==> config.mk <==
export PLATFORM = ihp-sg13g2
export DESIGN_NAME = tt_um_jleugeri_ticktocktokens_progloader
export DESIGN_NICKNAME = d
export VERILOG_FILES = /design/src/rtl/tt_um_jleugeri_ticktocktokens_progloader.sv
export SDC_FILE = /design/constraint.sdc
export NUM_CORES = 1
export LEC_CHECK = 0
export BUFFER_PORTS_ARGS = -buffer_cell sg13g2_buf_1
export CAP_MARGIN = 20
export CORE_ASPECT_RATIO = 1.25
export CORE_MARGIN = 30
export CORE_UTILIZATION = 57
export DETAILED_ROUTE_END_ITERATION = 10
export GPL_ROUTABILITY_DRIVEN = 0
export PLACE_DENSITY = 0.81
export RECOVER_POWER = 100
export SLEW_MARGIN = 10
export SYNTH_ARGS = -nofsm -noshare
export SYNTH_HDL_FRONTEND = slang
export SYNTH_SLANG_ARGS = --single-unit
==> constraint.sdc <==
create_clock -name clock_fast -period 1.5 [get_ports clock_fast]
set_input_delay 0 -clock clock_fast [delete_from_list [all_inputs] [get_ports clock_fast]]
set_output_delay 0 -clock clock_fast [all_outputs]
set_load 0.01 [all_outputs]
==> src/rtl/tt_um_jleugeri_ticktocktokens_progloader.sv <==
// rtl/tt_um_jleugeri_ticktocktokens_progloader.sv - byte-stream program loader issuing table writes to the main core
// Optional address auto-increment after each completed write: define PROGLOADER_AUTOINC_EN.
module tt_um_jleugeri_ticktocktokens_progloader #(
  parameter int NUM_PROCESSORS  = 10,
  parameter int NUM_CONNECTIONS = 50,
  parameter int PROG_HEADER     = 4,
  parameter int PROG_BITS       = 8
) (
  input  logic                   clock_fast,
  input  logic                   reset,
  input  logic [PROG_HEADER-1:0] prog_header,
  input  logic [PROG_BITS-1:0]   prog_data,
  input  logic                   prog_strobe,
  output logic                   wr_valid,
  input  logic                   wr_ready,
  output logic [PROG_HEADER-1:0] wr_field,
  output logic [PROG_BITS-1:0]   wr_addr,
  output logic [2*PROG_BITS-1:0] wr_data,
  output logic                   prog_error
);

  localparam logic [1:0] S_IDLE    = 2'd0;
  localparam logic [1:0] S_WAIT_HI = 2'd1;
  localparam logic [1:0] S_EMIT    = 2'd2;

  localparam logic [PROG_HEADER-1:0] H_NOP      = PROG_HEADER'(0);
  localparam logic [PROG_HEADER-1:0] H_SET_ADDR = PROG_HEADER'(1);
  localparam logic [PROG_HEADER-1:0] H_P0       = PROG_HEADER'(2);
  localparam logic [PROG_HEADER-1:0] H_P1       = PROG_HEADER'(3);
  localparam logic [PROG_HEADER-1:0] H_P2       = PROG_HEADER'(4);
  localparam logic [PROG_HEADER-1:0] H_C0       = PROG_HEADER'(5);
  localparam logic [PROG_HEADER-1:0] H_C1       = PROG_HEADER'(6);
  localparam logic [PROG_HEADER-1:0] H_DUR      = PROG_HEADER'(8);
  localparam logic [PROG_HEADER-1:0] H_ABORT    = PROG_HEADER'(15);

  logic [1:0]             r_state,  w_state;
  logic                   r_strobe_q;
  logic [PROG_BITS-1:0]   r_addr,   w_addr;
  logic [PROG_BITS-1:0]   r_lo,     w_lo;
  logic                   r_valid,  w_valid;
  logic [PROG_HEADER-1:0] r_field,  w_field;
  logic [PROG_BITS-1:0]   r_waddr,  w_waddr;
  logic [2*PROG_BITS-1:0] r_wdata,  w_wdata;
  logic                   r_error,  w_error;

  logic w_accept;
  logic w_proc_ok;
  logic w_conn_ok;

  assign w_accept  = prog_strobe & ~r_strobe_q;
  assign w_proc_ok = int'(r_addr) < NUM_PROCESSORS;
  assign w_conn_ok = int'(r_addr) < NUM_CONNECTIONS;

  assign wr_valid   = r_valid;
  assign wr_field   = r_field;
  assign wr_addr    = r_waddr;
  assign wr_data    = r_wdata;
  assign prog_error = r_error;

  always_comb begin
    w_state = r_state;
    w_addr  = r_addr;
    w_lo    = r_lo;
    w_valid = r_valid;
    w_field = r_field;
    w_waddr = r_waddr;
    w_wdata = r_wdata;
    w_error = r_error;

    if (r_valid && wr_ready) begin
      w_valid = 1'b0;
      w_state = S_IDLE;
`ifdef PROGLOADER_AUTOINC_EN
      w_addr  = r_addr + 1'b1;
`endif
    end

    if (w_accept) begin
      if (prog_header == H_ABORT) begin
        w_state = S_IDLE;
        w_addr  = '0;
        w_lo    = '0;
        w_valid = 1'b0;
        w_error = 1'b0;
      end else if (r_state == S_EMIT) begin
        // The pending command owns the output registers; anything arriving now is lost.
        w_error = 1'b1;
      end else if (r_state == S_WAIT_HI && prog_header == H_DUR) begin
        w_lo = '0;
        if (w_proc_ok) begin
          w_state = S_EMIT;
          w_valid = 1'b1;
          w_field = prog_header;
          w_waddr = r_addr;
          w_wdata = {prog_data, r_lo};
        end else begin
          w_error = 1'b1;
          w_state = S_IDLE;
        end
      end else begin
        // A foreign header inside a duration pair abandons the pair, then runs as a fresh byte.
        if (r_state == S_WAIT_HI) begin
          w_error = 1'b1;
          w_lo    = '0;
          w_state = S_IDLE;
        end
        case (prog_header)
          H_NOP: begin
          end
          H_SET_ADDR: w_addr = prog_data;
          H_P0, H_P1, H_P2: begin
            if (w_proc_ok) begin
              w_state = S_EMIT;
              w_valid = 1'b1;
              w_field = prog_header;
              w_waddr = r_addr;
              w_wdata = {{PROG_BITS{1'b0}}, prog_data};
            end else begin
              w_error = 1'b1;
            end
          end
          H_C0, H_C1: begin
            if (w_conn_ok) begin
              w_state = S_EMIT;
              w_valid = 1'b1;
              w_field = prog_header;
              w_waddr = r_addr;
              w_wdata = {{PROG_BITS{1'b0}}, prog_data};
            end else begin
              w_error = 1'b1;
            end
          end
          H_DUR: begin
            w_lo    = prog_data;
            w_state = S_WAIT_HI;
          end
          default: w_error = 1'b1;
        endcase
      end
    end
  end

  always_ff @(posedge clock_fast) begin
    if (reset) begin
      r_state    <= S_IDLE;
      r_strobe_q <= 1'b1;
      r_addr     <= '0;
      r_lo       <= '0;
      r_valid    <= 1'b0;
      r_field    <= '0;
      r_waddr    <= '0;
      r_wdata    <= '0;
      r_error    <= 1'b0;
    end else begin
      r_state    <= w_state;
      r_strobe_q <= prog_strobe;
      r_addr     <= w_addr;
      r_lo       <= w_lo;
      r_valid    <= w_valid;
      r_field    <= w_field;
      r_waddr    <= w_waddr;
      r_wdata    <= w_wdata;
      r_error    <= w_error;
    end
  end

endmodule

==> ihp-sg13g2_excerpts/config.mk <==
# Excerpt of ihp-sg13g2/config.mk
# The design's config.mk overrides what is set with ?=.
export DONT_USE_CELLS += \
sg13g2_lgcp_1 \
sg13g2_sighold \
sg13g2_slgcp_1 \
sg13g2_dfrbp_2
export IO_PLACER_V ?= Metal2
export IO_PLACER_H ?= Metal3
export CORE_MARGIN ?= 17.5
export PLACE_DENSITY ?= 0.65
export MIN_ROUTING_LAYER    ?= Metal2
export MAX_ROUTING_LAYER    ?= Metal5
==> ihp-sg13g2_excerpts/tech.lef <==
# Excerpt of ihp-sg13g2/lef/sg13g2_tech.lef
LAYER Metal1
  TYPE ROUTING ;
  DIRECTION HORIZONTAL ;
  PITCH 0.42 ;
  WIDTH 0.16 ;
END Metal1
LAYER Metal2
  TYPE ROUTING ;
  DIRECTION VERTICAL ;
  PITCH 0.48 ;
  WIDTH 0.20 ;
END Metal2
LAYER Metal3
  TYPE ROUTING ;
  DIRECTION HORIZONTAL ;
  PITCH 0.42 ;
  WIDTH 0.20 ;
END Metal3
LAYER Metal4
  TYPE ROUTING ;
  DIRECTION VERTICAL ;
  PITCH 0.48 ;
  WIDTH 0.20 ;
END Metal4
LAYER Metal5
  TYPE ROUTING ;
  DIRECTION HORIZONTAL ;
  PITCH 0.42 ;
  WIDTH 0.20 ;
END Metal5
# Excerpt of ihp-sg13g2/lef/sg13g2_stdcell.lef
SITE CoreSite
  CLASS CORE ;
  SIZE 0.48 BY 3.78 ;
END CoreSite
==> ihp-sg13g2_excerpts/setRC.tcl <==
# Excerpt of ihp-sg13g2/setRC.tcl
# Resistance in kohm and capacitance in pF, per um of wire. Final timing uses extracted values instead.
set_layer_rc -layer Metal2 -resistance 2.53519E-03 -capacitance 1.69121E-04
set_layer_rc -layer Metal3 -resistance 1.54329E-03 -capacitance 1.82832E-04
set_layer_rc -layer Metal4 -resistance 6.31424E-04 -capacitance 1.66454E-04
set_layer_rc -layer Metal5 -resistance 6.84051E-04 -capacitance 8.57431E-05
set_wire_rc -signal -resistance 2.07259E-03 -capacitance 1.73072E-04
set_wire_rc -clock -resistance 2.48603E-03 -capacitance 1.44812E-04
==> ihp-sg13g2_excerpts/cells.lib <==
/* Excerpt of the cell library that the flow read, with its values unchanged. Cells: for some kinds
   of gate, the type with the most total area after synthesis (run 1). Some cells of the worst setup
   path after layout (run 1) are included. Delay tables are given for some arcs of that path, cut to
   the rows and columns near its slews and loads. Of an arc's conditions, only those that set its
   delay on the path are kept. Other cells, attributes and tables are omitted. */
/* ihp-sg13g2/lib/sg13g2_stdcell_typ_1p20V_25C.lib */
library (sg13g2_stdcell_typ_1p20V_25C) {
  delay_model : table_lookup;
  capacitive_load_unit (1,pf);
  leakage_power_unit : "1pW";
  time_unit : "1ns";
  voltage_unit : "1V";
  nom_temperature : 25;
  nom_voltage : 1.2;
  operating_conditions (sg13g2_stdcell_typ_1p20V_25C) {
    process : 1;
    temperature : 25;
    voltage : 1.2;
  }
  lu_table_template (TIMING_DELAY_7x7ds1) {
    variable_1 : input_net_transition;
    variable_2 : total_output_net_capacitance;
  }
  cell (sg13g2_buf_1) {
    area : 7.2576;
    pin (X) {
      direction : "output";
      function : "A";
      timing () {
        related_pin : "A";
        timing_sense : positive_unate;
        timing_type : combinational;
        cell_fall (TIMING_DELAY_7x7ds1) {
          index_1 ("0.174, 0.3294, 0.6408");
          index_2 ("0.0234, 0.039");
          values ( \
            "0.163464, 0.198522", \
            "0.194589, 0.229552", \
            "0.237272, 0.27227" \
          );
        }
      }
    }
    pin (A) {
      direction : "input";
      capacitance : 0.00226339;
    }
  }
  cell (sg13g2_dfrbpq_1) {
    area : 48.9888;
    cell_leakage_power : 510.516;
    pin (Q) {
      direction : "output";
      function : "IQ";
      timing () {
        related_pin : "CLK";
        timing_sense : non_unate;
        timing_type : rising_edge;
        cell_rise (TIMING_DELAY_7x7ds1) {
          index_1 ("0.0186, 0.0966");
          index_2 ("0.0234, 0.039");
          values ( \
            "0.221556, 0.264872", \
            "0.259702, 0.303134" \
          );
        }
      }
    }
    pin (CLK) {
      direction : "input";
      capacitance : 0.00276968;
    }
    pin (D) {
      direction : "input";
      capacitance : 0.00141962;
    }
    pin (RESET_B) {
      direction : "input";
      capacitance : 0.00508666;
    }
    ff (IQ,IQN) {
      clear : "RESET_B'";
      clocked_on : "CLK";
      next_state : "D";
    }
  }
  cell (sg13g2_mux2_1) {
    area : 18.144;
    cell_leakage_power : 246.339;
    pin (X) {
      direction : "output";
      function : "(!S*A0)+(S*A1)";
    }
    pin (A0) {
      direction : "input";
      capacitance : 0.00278055;
    }
    pin (A1) {
      direction : "input";
      capacitance : 0.00288461;
    }
    pin (S) {
      direction : "input";
      capacitance : 0.00505031;
    }
  }
  cell (sg13g2_nand2_1) {
    area : 7.2576;
    cell_leakage_power : 81.2456;
    pin (Y) {
      direction : "output";
      function : "!(A*B)";
    }
    pin (A) {
      direction : "input";
      capacitance : 0.00288593;
    }
    pin (B) {
      direction : "input";
      capacitance : 0.00297812;
    }
  }
  cell (sg13g2_nand3b_1) {
    area : 12.7008;
    pin (Y) {
      direction : "output";
      function : "!(!A_N*B*C)";
      timing () {
        related_pin : "A_N";
        timing_sense : positive_unate;
        timing_type : combinational;
        cell_fall (TIMING_DELAY_7x7ds1) {
          index_1 ("0.0186, 0.0966, 0.174");
          index_2 ("0.001, 0.0234, 0.039");
          values ( \
            "0.0761481, 0.214057, 0.307378", \
            "0.107709, 0.245637, 0.339225", \
            "0.127132, 0.265134, 0.35891" \
          );
        }
      }
    }
    pin (A_N) {
      direction : "input";
      capacitance : 0.00222256;
    }
    pin (B) {
      direction : "input";
      capacitance : 0.00297309;
    }
    pin (C) {
      direction : "input";
      capacitance : 0.00298984;
    }
  }
  cell (sg13g2_nor2b_1) {
    area : 9.072;
    cell_leakage_power : 130.258;
    pin (Y) {
      direction : "output";
      function : "!(A+!B_N)";
      timing () {
        related_pin : "A";
        timing_sense : negative_unate;
        timing_type : combinational;
        cell_fall (TIMING_DELAY_7x7ds1) {
          index_1 ("0.0966, 0.174");
          index_2 ("0.001, 0.0234");
          values ( \
            "0.0430792, 0.119788", \
            "0.0544813, 0.15415" \
          );
        }
      }
    }
    pin (A) {
      direction : "input";
      capacitance : 0.00292348;
    }
    pin (B_N) {
      direction : "input";
      capacitance : 0.00226593;
    }
  }
  cell (sg13g2_nor4_1) {
    area : 10.8864;
    pin (Y) {
      direction : "output";
      function : "!(A+B+C+D)";
      timing () {
        related_pin : "B";
        timing_sense : negative_unate;
        timing_type : combinational;
        cell_rise (TIMING_DELAY_7x7ds1) {
          index_1 ("0.0186, 0.0966, 0.174");
          index_2 ("0.001, 0.0234");
          values ( \
            "0.110973, 0.377816", \
            "0.136035, 0.404107", \
            "0.152795, 0.425111" \
          );
        }
      }
    }
    pin (A) {
      direction : "input";
      capacitance : 0.00298675;
    }
    pin (B) {
      direction : "input";
      capacitance : 0.003003;
    }
    pin (C) {
      direction : "input";
      capacitance : 0.00297233;
    }
    pin (D) {
      direction : "input";
      capacitance : 0.00283259;
    }
  }
  cell (sg13g2_o21ai_1) {
    area : 9.072;
    pin (Y) {
      direction : "output";
      function : "!((A1+A2)*B1)";
      timing () {
        related_pin : "B1";
        timing_sense : negative_unate;
        timing_type : combinational;
        when : "(!A1 * A2)";
        cell_rise (TIMING_DELAY_7x7ds1) {
          index_1 ("0.0186, 0.0966");
          index_2 ("0.001, 0.0234");
          values ( \
            "0.0262113, 0.103863", \
            "0.049992, 0.147256" \
          );
        }
      }
    }
    pin (A1) {
      direction : "input";
      capacitance : 0.00337155;
    }
    pin (A2) {
      direction : "input";
      capacitance : 0.0033406;
    }
    pin (B1) {
      direction : "input";
      capacitance : 0.00320963;
    }
  }
}
* Use of the excerpt's cells after synthesis (run 1)
Cells by type:
- dfrbpq_1 | number 49, area of all instances 2400.5 um^2
- mux2_1 | number 28, area of all instances 508.0 um^2
- nor2b_1 | number 32, area of all instances 290.3 um^2
- nand2_1 | number 31, area of all instances 225.0 um^2
- o21ai_1 | number 15, area of all instances 136.1 um^2
- buf_1 | number 11, area of all instances 79.8 um^2
- nor4_1 | number 4, area of all instances 43.5 um^2
- nand3b_1 | number 1, area of all instances 12.7 um^2
- other types (25) | number 145, area of all instances 1456.5 um^2
- total | number 316, area of all instances 5152.4 um^2

* Worst setup path after layout (run 1), arc by arc
Loads are pin plus wire capacitance. Wire resistance can move a delay away from a plain table lookup.
Launch: kind register to register, clock arrival at the launching flip-flop 0.2277 ns
Arcs:
- dfrbpq_1 | timing arc CLK to Q, edge in and out rise to rise, input wire delay 0.0000 ns, slew at the input 0.0448 ns, load capacitance 0.0308 pF, arc delay 0.2547 ns, output arrival 0.4824 ns
- nor2b_1 | timing arc A to Y, edge in and out rise to fall, input wire delay 0.0002 ns, slew at the input 0.1304 ns, load capacitance 0.0222 pF, arc delay 0.1300 ns, output arrival 0.6126 ns
- nand3b_1 | timing arc A_N to Y, edge in and out fall to fall, input wire delay 0.0004 ns, slew at the input 0.1033 ns, load capacitance 0.0207 pF, arc delay 0.2306 ns, output arrival 0.8436 ns
- buf_1 | timing arc A to X, edge in and out fall to fall, input wire delay 0.0002 ns, slew at the input 0.1954 ns, load capacitance 0.0299 pF, arc delay 0.1820 ns, output arrival 1.0258 ns
- nor4_1 | timing arc B to Y, edge in and out fall to rise, input wire delay 0.0001 ns, slew at the input 0.0998 ns, load capacitance 0.0127 pF, arc delay 0.2767 ns, output arrival 1.3026 ns
- nand2_1 | timing arc B to Y, edge in and out rise to fall, input wire delay 0.0001 ns, slew at the input 0.2636 ns, load capacitance 0.0086 pF, arc delay 0.1323 ns, output arrival 1.4350 ns
- o21ai_1 | timing arc B1 to Y, edge in and out fall to rise, input wire delay 0.0002 ns, slew at the input 0.0873 ns, load capacitance 0.0016 pF, arc delay 0.0498 ns, output arrival 1.4850 ns
End of the path: data arrival time 1.4850 ns, data required time 1.6051 ns, setup slack 0.1201 ns

==> flow_metrics.py, run 1 <==
metrics = {
    "yosys": {
        "synth_area_leaders": "dfrbpq_1 47%, mux2_1 9.9%, nor2b_1 5.6%, nand2_1 4.4%, nor2_1 3.1%",
        "synth.distinct_cells": 33,
        "yosys_warnings": 1,
        "yosys.area.top_type": "dfrbpq_1",
        "synth_cells": 316,
        "yosys_register_bits": 49,
        "synth_ff_type": "dfrbpq_1",
        "yosysTopAreaCellShare_pct": 46.6,
        "ys_seq_area_share_pct": 46.6,
        "avgSynthCellArea_um2": 16.3,
        "synth_area_um2": 5150,
    },
    "power_and_ir_drop": {
        "pwr-share-comb_pct": 6.4,
        "ir_drop_uv": 4860,
        "clock_power_share_pct": 21.3,
        "swShare_pct": 15.8,
        "p_seq_share_pct": 72.3,
        "power_switching_uw": 387,
        "intPower_mw": 2.07,
        "p_leak_nw": 209,
        "power_density_nw_per_um2": 411,
    },
    "worst_setup_path": {
        "cp_data_arrival_time_ns": 1.49,
        "worstPathCellList": "nor2b_1 -> nand3b_1 -> buf_1 -> nor4_1 -> nand2_1 -> o21ai_1",
        "path_max_fanout": 8,
        "path_class": "reg -> reg",
        "cp_slowest_cell": "nor4_1",
        "critPathBufInv": 1,
        "cp.required_ns": 1.61,
        "endpoint_kind": "register",
        "cp_slowest_stage_delay_ns": 0.28,
        "cp_top_family": "simple AND/OR/NAND/NOR gates",
        "critPathLaunchType": "register",
    },
    "clocking": {
        "cts_hold_buf": 3,
        "htree_levels": 3,
        "clkTransAtPathRegs_ns": 0.05,
        "cts_num_sinks": 49,
        "cts-root-buf": "buf_4",
        "cts_setup_buffers": 0,
        "tritoncts": "done",
        "insertion_delay_ns": 0.24,
        "clk_path_buf_depth": 2,
        "cts-resized-gates": 0,
        "numCtsBuffers": 9,
    },
    "status": {
        "status": "completed",
    },
    "sta": {
        "period_needed_ns": 1.38,
        "slew_viol_final": 0,
        "fin_crit_sh_pct": 92.0,
        "tns_ns": 0,
        "fin_skew_ns": 0.0109,
        "drv_fanout": 0,
        "relSlewSlack_pct": 88.8,
        "fmax_ghz": 0.725,
        "rsz0062_at_grt": "false",
        "hold_viol_final": 0,
        "setup_viol": 0,
        "tightestPinTransition_ns": 0.282,
    },
    "global_routing": {
        "use_metal2_pct": 14.0,
        "grt_max_degree": 9,
        "antenna_found_initial": 0,
        "metal3_usage_pct": 7.86,
        "busiest_layer": "Metal2",
        "grt_pass1_wl_um": 14500,
        "gr-total-overflow": 0,
        "grt_util_all_layers_pct": 5.30,
        "grtUsagemetal4_pct": 0,
        "grt_pass1_vias": 2320,
    },
    "layout": {
        "syn2layout_area_growth_pct": 16.0,
        "n_fill_cell": 452,
        "regArea_um2": 2400,
        "nNetsFinal": 449,
        "final_util_pct": 66.9,
        "antennaDiodeCount": 0,
        "layout-drive-gt1-share_pct": 3.88,
        "multi_input_area_um2": 2340,
    },
    "floorplan": {
        "die_x_um": 145,
        "dieArea_um2": 24100,
        "core-area_um2": 8940,
        "start_util_pct": 57.6,
        "pin_count": 46,
        "tap_cells": 0,
        "die-height_um": 166,
        "rows": 28,
    },
    "placement": {
        "port_buffers": 45,
        "place_hpwl_um": 7620,
    },
    "route": {
        "avgRoutedWirePerCell_um": 21.5,
        "drcViolationCount": 0,
        "vias_per_cell": 5.47,
        "ant_nets": 0,
        "wirelength_um": 9410,
        "vias": 2397,
        "dr.pass1.iters": 4,
        "drt_iter0_markers": 151,
    },
    "run": {
        "cap_violations": 0,
    },
    "worst_hold_path": {
        "hp-class": "in -> reg",
    },
}
layout make-up:
class,instances,share of cell area [%]
Clock buffer,9,2.19
Tie cell,49,5.95
Inverter,21,1.91
Sequential cell,49,40.2
Timing Repair Buffer,77,10.0
Multi-Input combinational cell,226,39.1
Clock inverter,7,0.637
power by group through the flow:
| stage | registers, mW | logic (mW) | clock network [mW] |
|---|---|---|---|
| 2_1_floorplan | 1.80 | 0.115 | 0 |
| 3_3_place_gp | 1.80 | 0.146 | 0 |
| 3_5_place_dp | 1.80 | 0.148 | 0 |
| 4_1_cts | 1.77 | 0.154 | 0.536 |
| 5_1_grt | 1.77 | 0.175 | 0.583 |
| 6_report | 1.77 | 0.157 | 0.523 |
sequential cells by signal, summed over array words and instances, names as in the netlist, 2 cells and up:
| name | cells |
|---|---|
| wr_data | 16 |
| r_lo | 8 |
| wr_field | 4 |
| wr_addr | 8 |
| r_addr | 8 |
| r_state | 2 |
synth_stat cells (6+ instances only):
cell type  instances
o21ai_1           15
inv_1             21
a22oi_1           12
nand2b_1          15
dfrbpq_1          49
and2_1             6
a21oi_1           14
buf_8              6
or2_1              6
nand2_1           31
nor2_1            22
nor3_1            13
mux2_1            28
nor2b_1           32
buf_1             11
per-layer routing:
layer	part of all wire [%]	wire length (um)	up-vias
Metal2	54	5120	1030
Metal1	-	-	1292
Metal4	4.1	383	2
Metal5	0.011	1	-
Metal3	41	3900	73
layout by cell type, fill, tap and decap left out, drive strengths merged, types with 23 or more instances in the layout:
master | Yosys | final
buf | 19 | 82
dfrbpq | 49 | 49
tiehi | 1 | 49
nor2b | 34 | 34
nand2 | 31 | 31
mux2 | 28 | 28
inv | 21 | 28
nor2 | 23 | 23
worst register-to-register path, stage delays in order (launching register included):
cell,delay (ns)
dfrbpq_1,0.25
nor2b_1,0.13
nand3b_1,0.23
buf_1,0.18
nor4_1,0.28
nand2_1,0.13
o21ai_1,0.05
path summary, 6_finish.rpt:
| path | start | endpoint | slack, ns | cells past startpoint |
|---|---|---|---|---|
| worst max register to register | r_state[0]$_SDFF_PP0_ | wr_addr[4]$_SDFFE_PP0P_ | 0.12 | 6 |
| worst min-delay path | prog_data[7] | r_addr[7]$_SDFFE_PP0P_ | 0.02 | 3 |
| worst max-delay path | r_state[0]$_SDFF_PP0_ | wr_addr[4]$_SDFFE_PP0P_ | 0.12 | 6 |
| worst min register to register | wr_addr[7]$_SDFFE_PP0P_ | wr_addr[7]$_SDFFE_PP0P_ | 0.28 | 2 |
metrics by stage:
stage | instance area (um^2) | cells | power (mW) | setup slack (ns) | hold slack (ns)
final | 5980 | 438 | 2.45 | 0.120 | 0.0208
after global routing | 5980 | 438 | 2.53 | 0.0331 | 0.00749
after CTS | 5980 | 437 | 2.46 | 0.108 | 0.00252
after detailed placement | 5760 | 418 | 1.95 | 0.124 | 0.221
after global placement | 5760 | 418 | 1.94 | 0.191 | 0.207
after floorplan | 5500 | 364 | 1.91 | 0.279 | 0.109
kinds of logic (layout without fill, tap and decap cells):
family	after synthesis	count (layout)	synth area share, %
AND/OR/NAND/NOR	147	147	25.5
AO/OA/AOI/OAI	50	50	10.0
flip-flops	49	49	46.6
buffers and inverters	40	114	7.57
multiplexers	28	28	9.86
other	1	49	0.141
XOR/XNOR	1	1	0.282
(Power assumes the default switching activity.)
==> inputs of run 2 (changes only) <==
- MAX_ROUTING_LAYER: not set -> Metal4
==> run 2 against run 1 <==
  * Via count about the same
  * Design area unchanged
  * Cell count unchanged
  * Register-to-register slack got worse by 0.02 ns
  * Critical endpoint unchanged
  * Highest routed layer is now Metal4
==> flow_metrics.py, run 2 (synthesized netlist as in run 1, its figures left out) <==
metrics = {
    "worst_setup_path": {
        "worstPathCellList": "nor2b_1 -> nand3b_1 -> buf_1 -> nor4_1 -> nand2_1 -> o21ai_1",
        "r2r-end": "wr_addr[4]$_SDFFE_PP0P_",
        "cp_slowest_stage_delay_ns": 0.28,
        "r2r-start": "r_state[0]$_SDFF_PP0_",
        "crit_end": "wr_addr[4]$_SDFFE_PP0P_",
        "crit_start": "r_state[0]$_SDFF_PP0_",
        "endpoint_kind": "register",
        "critPathLaunchType": "register",
        "rrSetupSlack_ns": 0.10,
        "path_max_fanout": 8,
        "cp_slowest_cell": "nor4_1",
        "r2r_cells": 6,
        "cp_data_arrival_time_ns": 1.50,
        "cp.required_ns": 1.60,
        "path_class": "reg -> reg",
    },
    "floorplan": {
        "die_x_um": 145,
        "pin_count": 46,
        "tap_cells": 0,
        "die-height_um": 166,
        "rows": 28,
        "core-area_um2": 8940,
        "start_util_pct": 57.6,
        "dieArea_um2": 24100,
    },
    "power_and_ir_drop": {
        "pwr-share-comb_pct": 6.4,
        "ir_drop_uv": 4860,
        "power_mw": 2.45,
        "power_switching_uw": 382,
        "clock_power_share_pct": 21.1,
        "p_seq_share_pct": 72.4,
        "swShare_pct": 15.6,
        "intPower_mw": 2.07,
        "power_density_nw_per_um2": 410,
        "p_leak_nw": 209,
    },
    "layout": {
        "syn2layout_area_growth_pct": 16.0,
        "layout_common_cells": "70 x buf_1, 49 x dfrbpq_1, 49 x tiehi",
        "largest_reg_flops": 16,
        "layout-drive-gt1-share_pct": 3.88,
        "antennaDiodeCount": 0,
        "final_common_cell": "buf_1",
        "nNetsFinal": 449,
        "n_fill_cell": 452,
    },
    "clocking": {
        "insertion_delay_ns": 0.23,
        "clk_path_buf_depth": 2,
        "cts-resized-gates": 0,
        "numCtsBuffers": 9,
        "cts-root-buf": "buf_4",
        "cts_num_sinks": 49,
        "clkTransAtPathRegs_ns": 0.05,
        "htree_levels": 3,
        "cts_hold_buf": 3,
        "cts_setup_buffers": 0,
        "tritoncts": "done",
    },
    "route": {
        "metal4WireLength_um": 497,
        "highest-signal-layer": "Metal4",
        "vias": 2399,
        "wl_metal2_um": 4980,
        "ant_nets": 0,
        "wirelength_um": 9370,
        "drt_iter0_markers": 150,
        "avgRoutedWirePerCell_um": 21.4,
        "vias_per_cell": 5.48,
        "dr.pass1.iters": 4,
        "wl_metal3_um": 3900,
        "drcViolationCount": 0,
    },
    "sta": {
        "hold_viol_final": 0,
        "fmax_ghz": 0.716,
        "tns_ns": 0,
        "relSlewSlack_pct": 88.1,
        "setup_viol": 0,
        "tightestPinTransition_ns": 0.299,
        "drv_fanout": 0,
        "fin_crit_sh_pct": 93.1,
        "rsz0062_at_grt": "false",
        "slew_viol_final": 0,
        "period_needed_ns": 1.40,
        "fin_skew_ns": 0.00949,
    },
    "global_routing": {
        "gr-total-overflow": 0,
        "grt_max_degree": 9,
        "grt_util_all_layers_pct": 7.35,
        "grt_pass1_vias": 2343,
        "antenna_found_initial": 0,
        "grt_pass1_wl_um": 14600,
    },
    "run": {
        "cap_violations": 0,
    },
    "status": {
        "status": "completed",
    },
    "placement": {
        "place_hpwl_um": 7620,
        "port_buffers": 45,
    },
    "worst_hold_path": {
        "hp-class": "in -> reg",
    },
}
[run 2: cell counts in the layout (fill, tap and decap cells not counted)]
No cell type changed its count.
[run 2: cell type report]
| class | instances | area (um^2) | area share (%) |
|---|---|---|---|
| flip-flops and latches | 49 | 2400 | 40.2 |
| multi-input cells | 226 | 2340 | 39.1 |
| repair buffers | 77 | 601 | 10.0 |
| tie cells | 49 | 356 | 5.95 |
| clock buffers | 9 | 131 | 2.19 |
| inverters | 21 | 114 | 1.91 |
| clock inverters | 7 | 38.1 | 0.637 |
[run 2: power groups by stage]
stage / Combinational [mW] / Clock [mW] / Sequential [mW]
2_1_floorplan: 0.115 / 0 / 1.80
3_3_place_gp: 0.146 / 0 / 1.80
3_5_place_dp: 0.148 / 0 / 1.80
4_1_cts: 0.154 / 0.536 / 1.77
5_1_grt: 0.175 / 0.582 / 1.77
6_report: 0.157 / 0.518 / 1.77
[run 2: worst min-delay path by stage]
stage / start / depth (start not counted) / to
after floorplan: prog_strobe / 1 / r_strobe_q$_SDFF_PP1_
after global placement: prog_strobe / 2 / r_strobe_q$_SDFF_PP1_
after detailed placement: prog_strobe / 2 / r_strobe_q$_SDFF_PP1_
after CTS: prog_data[1] / 3 / r_addr[1]$_SDFFE_PP0P_
after global routing: prog_data[7] / 3 / r_addr[7]$_SDFFE_PP0P_
final: prog_data[7] / 3 / r_addr[7]$_SDFFE_PP0P_
[run 2: through the flow]
step | cells | area (um^2) | worst slack, ns | utilization (%) | hold slack (ns)
3_5_place_dp | 418 | 5760 | 0.124 | 64.4 | 0.221
4_1_cts | 437 | 5980 | 0.108 | 66.9 | 0.00252
5_1_grt | 438 | 5980 | 0.0331 | 66.9 | 0.00728
6_report | 438 | 5980 | 0.104 | 66.9 | 0.0221
3_3_place_gp | 418 | 5760 | 0.191 | 64.4 | 0.207
2_1_floorplan | 364 | 5500 | 0.279 | - | 0.109
[run 2: worst max-delay path: cells and delay by family, from the launching register on]
| family | cells | cell delay (ns) |
|---|---|---|
| buffers and inverters | 1 | 0.19 |
| DFF | 1 | 0.26 |
| AOI/OAI and AO/OA | 1 | 0.05 |
| and+or+nand+nor | 4 | 0.78 |
[run 2: metal layers]
metal   vias up  track usage [%]
Metal1     1295                -
Metal2     1022             14.1
Metal3       82             7.84
Metal4        0                0
Metal5        -                -
==> inputs of run 3 (changes only) <==
- clock period: 1.5 -> 1.4 ns (I/O delays scaled with it)
==> run 3 against run 2 <==
  * The run now ends with negative setup slack unresolved
  * Largest power group unchanged
  * Critical path type is now in -> reg
  * Sequential power rose by 7%
  * Largest cell class unchanged
  * Routed wire length is 2.2% higher
  * Critical endpoint is now wr_data[14]$_SDFFE_PP0P_
  * Clock-buffer cell count stayed put
==> flow_metrics.py, run 3 (synthesized netlist as in run 1, its figures left out) <==
metrics = {
    "status": {
        "status": "complete, but fails checks",
        "failed_checks": "negative setup slack",
    },
    "layout": {
        "layout-drive-gt1-share_pct": 4.76,
        "syn2layout_area_growth_pct": 17.6,
        "nNetsFinal": 452,
        "fin_area_um2": 6060,
        "n_fill_cell": 460,
        "layout_common_cells": "74 x buf_1, 49 x dfrbpq_1, 49 x tiehi",
        "antennaDiodeCount": 0,
        "largest_reg_flops": 16,
        "multi_input_area_um2": 2380,
        "regArea_um2": 2400,
        "final_common_cell": "buf_1",
        "fin_cells": 441,
    },
    "floorplan": {
        "die-height_um": 166,
        "die_x_um": 145,
        "rows": 28,
        "tap_cells": 0,
        "start_util_pct": 57.6,
        "dieArea_um2": 24100,
        "pin_count": 46,
        "core-area_um2": 8940,
    },
    "placement": {
        "port_buffers": 45,
        "place_area_um2": 5810,
        "dp_slack_ns": 0.0948,
        "dp_cells": 421,
        "place_hpwl_um": 7640,
    },
    "sta": {
        "setup_viol": 9,
        "slew_viol_final": 0,
        "hold_viol_final": 0,
        "period_needed_ns": 1.42,
        "relSlewSlack_pct": 84.3,
        "setup_slack_ns": -0.0173,
        "drv_fanout": 0,
        "fin_skew_ns": 0.00712,
        "tightestPinTransition_ns": 0.393,
        "tns_ns": -0.0531,
        "fmax_ghz": 0.706,
        "fin_crit_sh_pct": 101,
    },
    "clocking": {
        "cts_num_sinks": 49,
        "clk_path_buf_depth": 2,
        "clkTransAtPathRegs_ns": 0.05,
        "tritoncts": "done",
        "cts-root-buf": "buf_4",
        "numCtsBuffers": 9,
        "htree_levels": 3,
        "insertion_delay_ns": 0.23,
    },
    "worst_setup_path": {
        "path_max_fanout": 8,
        "cp_slowest_cell": "dlygate4sd3_1",
        "crit_start": "prog_strobe",
        "critPathLaunchType": "primary input",
        "cp_data_arrival_time_ns": 1.53,
        "endpoint_kind": "register",
        "cp.required_ns": 1.51,
        "cp_slowest_stage_delay_ns": 0.34,
        "r2r-start": "r_state[0]$_SDFF_PP0_",
        "path_class": "in -> reg",
        "worstPathCellList": "dlygate4sd3_1 -> buf_1 -> nor2b_2 -> nand3b_1 -> nor3_2 -> a21o_1 -> buf_8 -> mux2_1",
    },
    "global_routing": {
        "grt_max_degree": 9,
        "grt_util_all_layers_pct": 7.49,
        "grt_pass1_wl_um": 15100,
        "antenna_found_initial": 0,
        "grt_pass1_vias": 2415,
        "gr-total-overflow": 0,
    },
    "route": {
        "vias": 2412,
        "vias_per_cell": 5.47,
        "wl_metal3_um": 3920,
        "wl_metal2_um": 5430,
        "drcViolationCount": 0,
        "dr.pass1.iters": 4,
        "avgRoutedWirePerCell_um": 21.7,
        "metal4WireLength_um": 223,
        "wirelength_um": 9580,
        "drt_iter0_markers": 103,
        "ant_nets": 0,
    },
    "power_and_ir_drop": {
        "p_leak_nw": 203,
        "power_density_nw_per_um2": 434,
        "ir_drop_uv": 5420,
        "power_mw": 2.63,
    },
    "worst_hold_path": {
        "hp-class": "in -> reg",
        "min-delay-start": "prog_data[3]",
    },
    "run": {
        "cap_violations": 0,
    },
}
run 3: metal layers:
| metal | part of all wire (%) | up-vias | track usage [%] |
|---|---|---|---|
| Metal3 | 41 | 44 | 7.64 |
| Metal2 | 57 | 1071 | 14.6 |
| Metal4 | 2.3 | 0 | 0.148 |
| Metal5 | 0 | - | - |
| Metal1 | - | 1297 | - |
run 3: layout make-up:
class | count | share of cell area (%)
clock inverters | 7 | 0.629
multi-input cells | 226 | 39.2
clock buffers | 9 | 2.16
repair buffers | 80 | 10.6
flip-flops and latches | 49 | 39.6
inverters | 21 | 1.89
tie cells | 49 | 5.87
run 3: critical path: cells and delay by family:
kind	cells	cell delay [ns]
AOI/OAI and AO/OA	1	0.22
buffers and inverters	3	0.57
muxes	1	0.16
and+or+nand+nor	3	0.58
run 3: report_power, final:
| part | internal, mW | switching (mW) |
|---|---|---|
| registers | 1.90 | 0.00387 |
| logic | 0.0660 | 0.103 |
| clock network | 0.252 | 0.305 |
run 3: repair_timing:
| item | CTS | global route |
|---|---|---|
| endpoints found under the hold margin | 2 | 1 |
| hold buffers | 2 | 1 |
| setup buffers | 0 | 1 |
| gates resized for setup | 0 | 2 |
| endpoints found under the setup margin | 0 | 13 |
run 3: per-stage QoR:
stage               hold slack (ns)  util (%)
floorplan                     0.109         -
global placement              0.209      65.0
detailed placement            0.217      65.0
CTS                         0.00608      67.3
global route                 0.0124      67.8
finish                       0.0117      67.8
run 3: final timing paths:
check / endpoint / slack, ns / depth (start not counted)
setup / recovery: wr_data[14]$_SDFFE_PP0P_ / -0.02 / 8
hold / removal: r_addr[3]$_SDFFE_PP0P_ / 0.01 / 3
setup reg to reg: wr_data[14]$_SDFFE_PP0P_ / 0.02 / 6
hold reg to reg: wr_addr[7]$_SDFFE_PP0P_ / 0.28 / 2
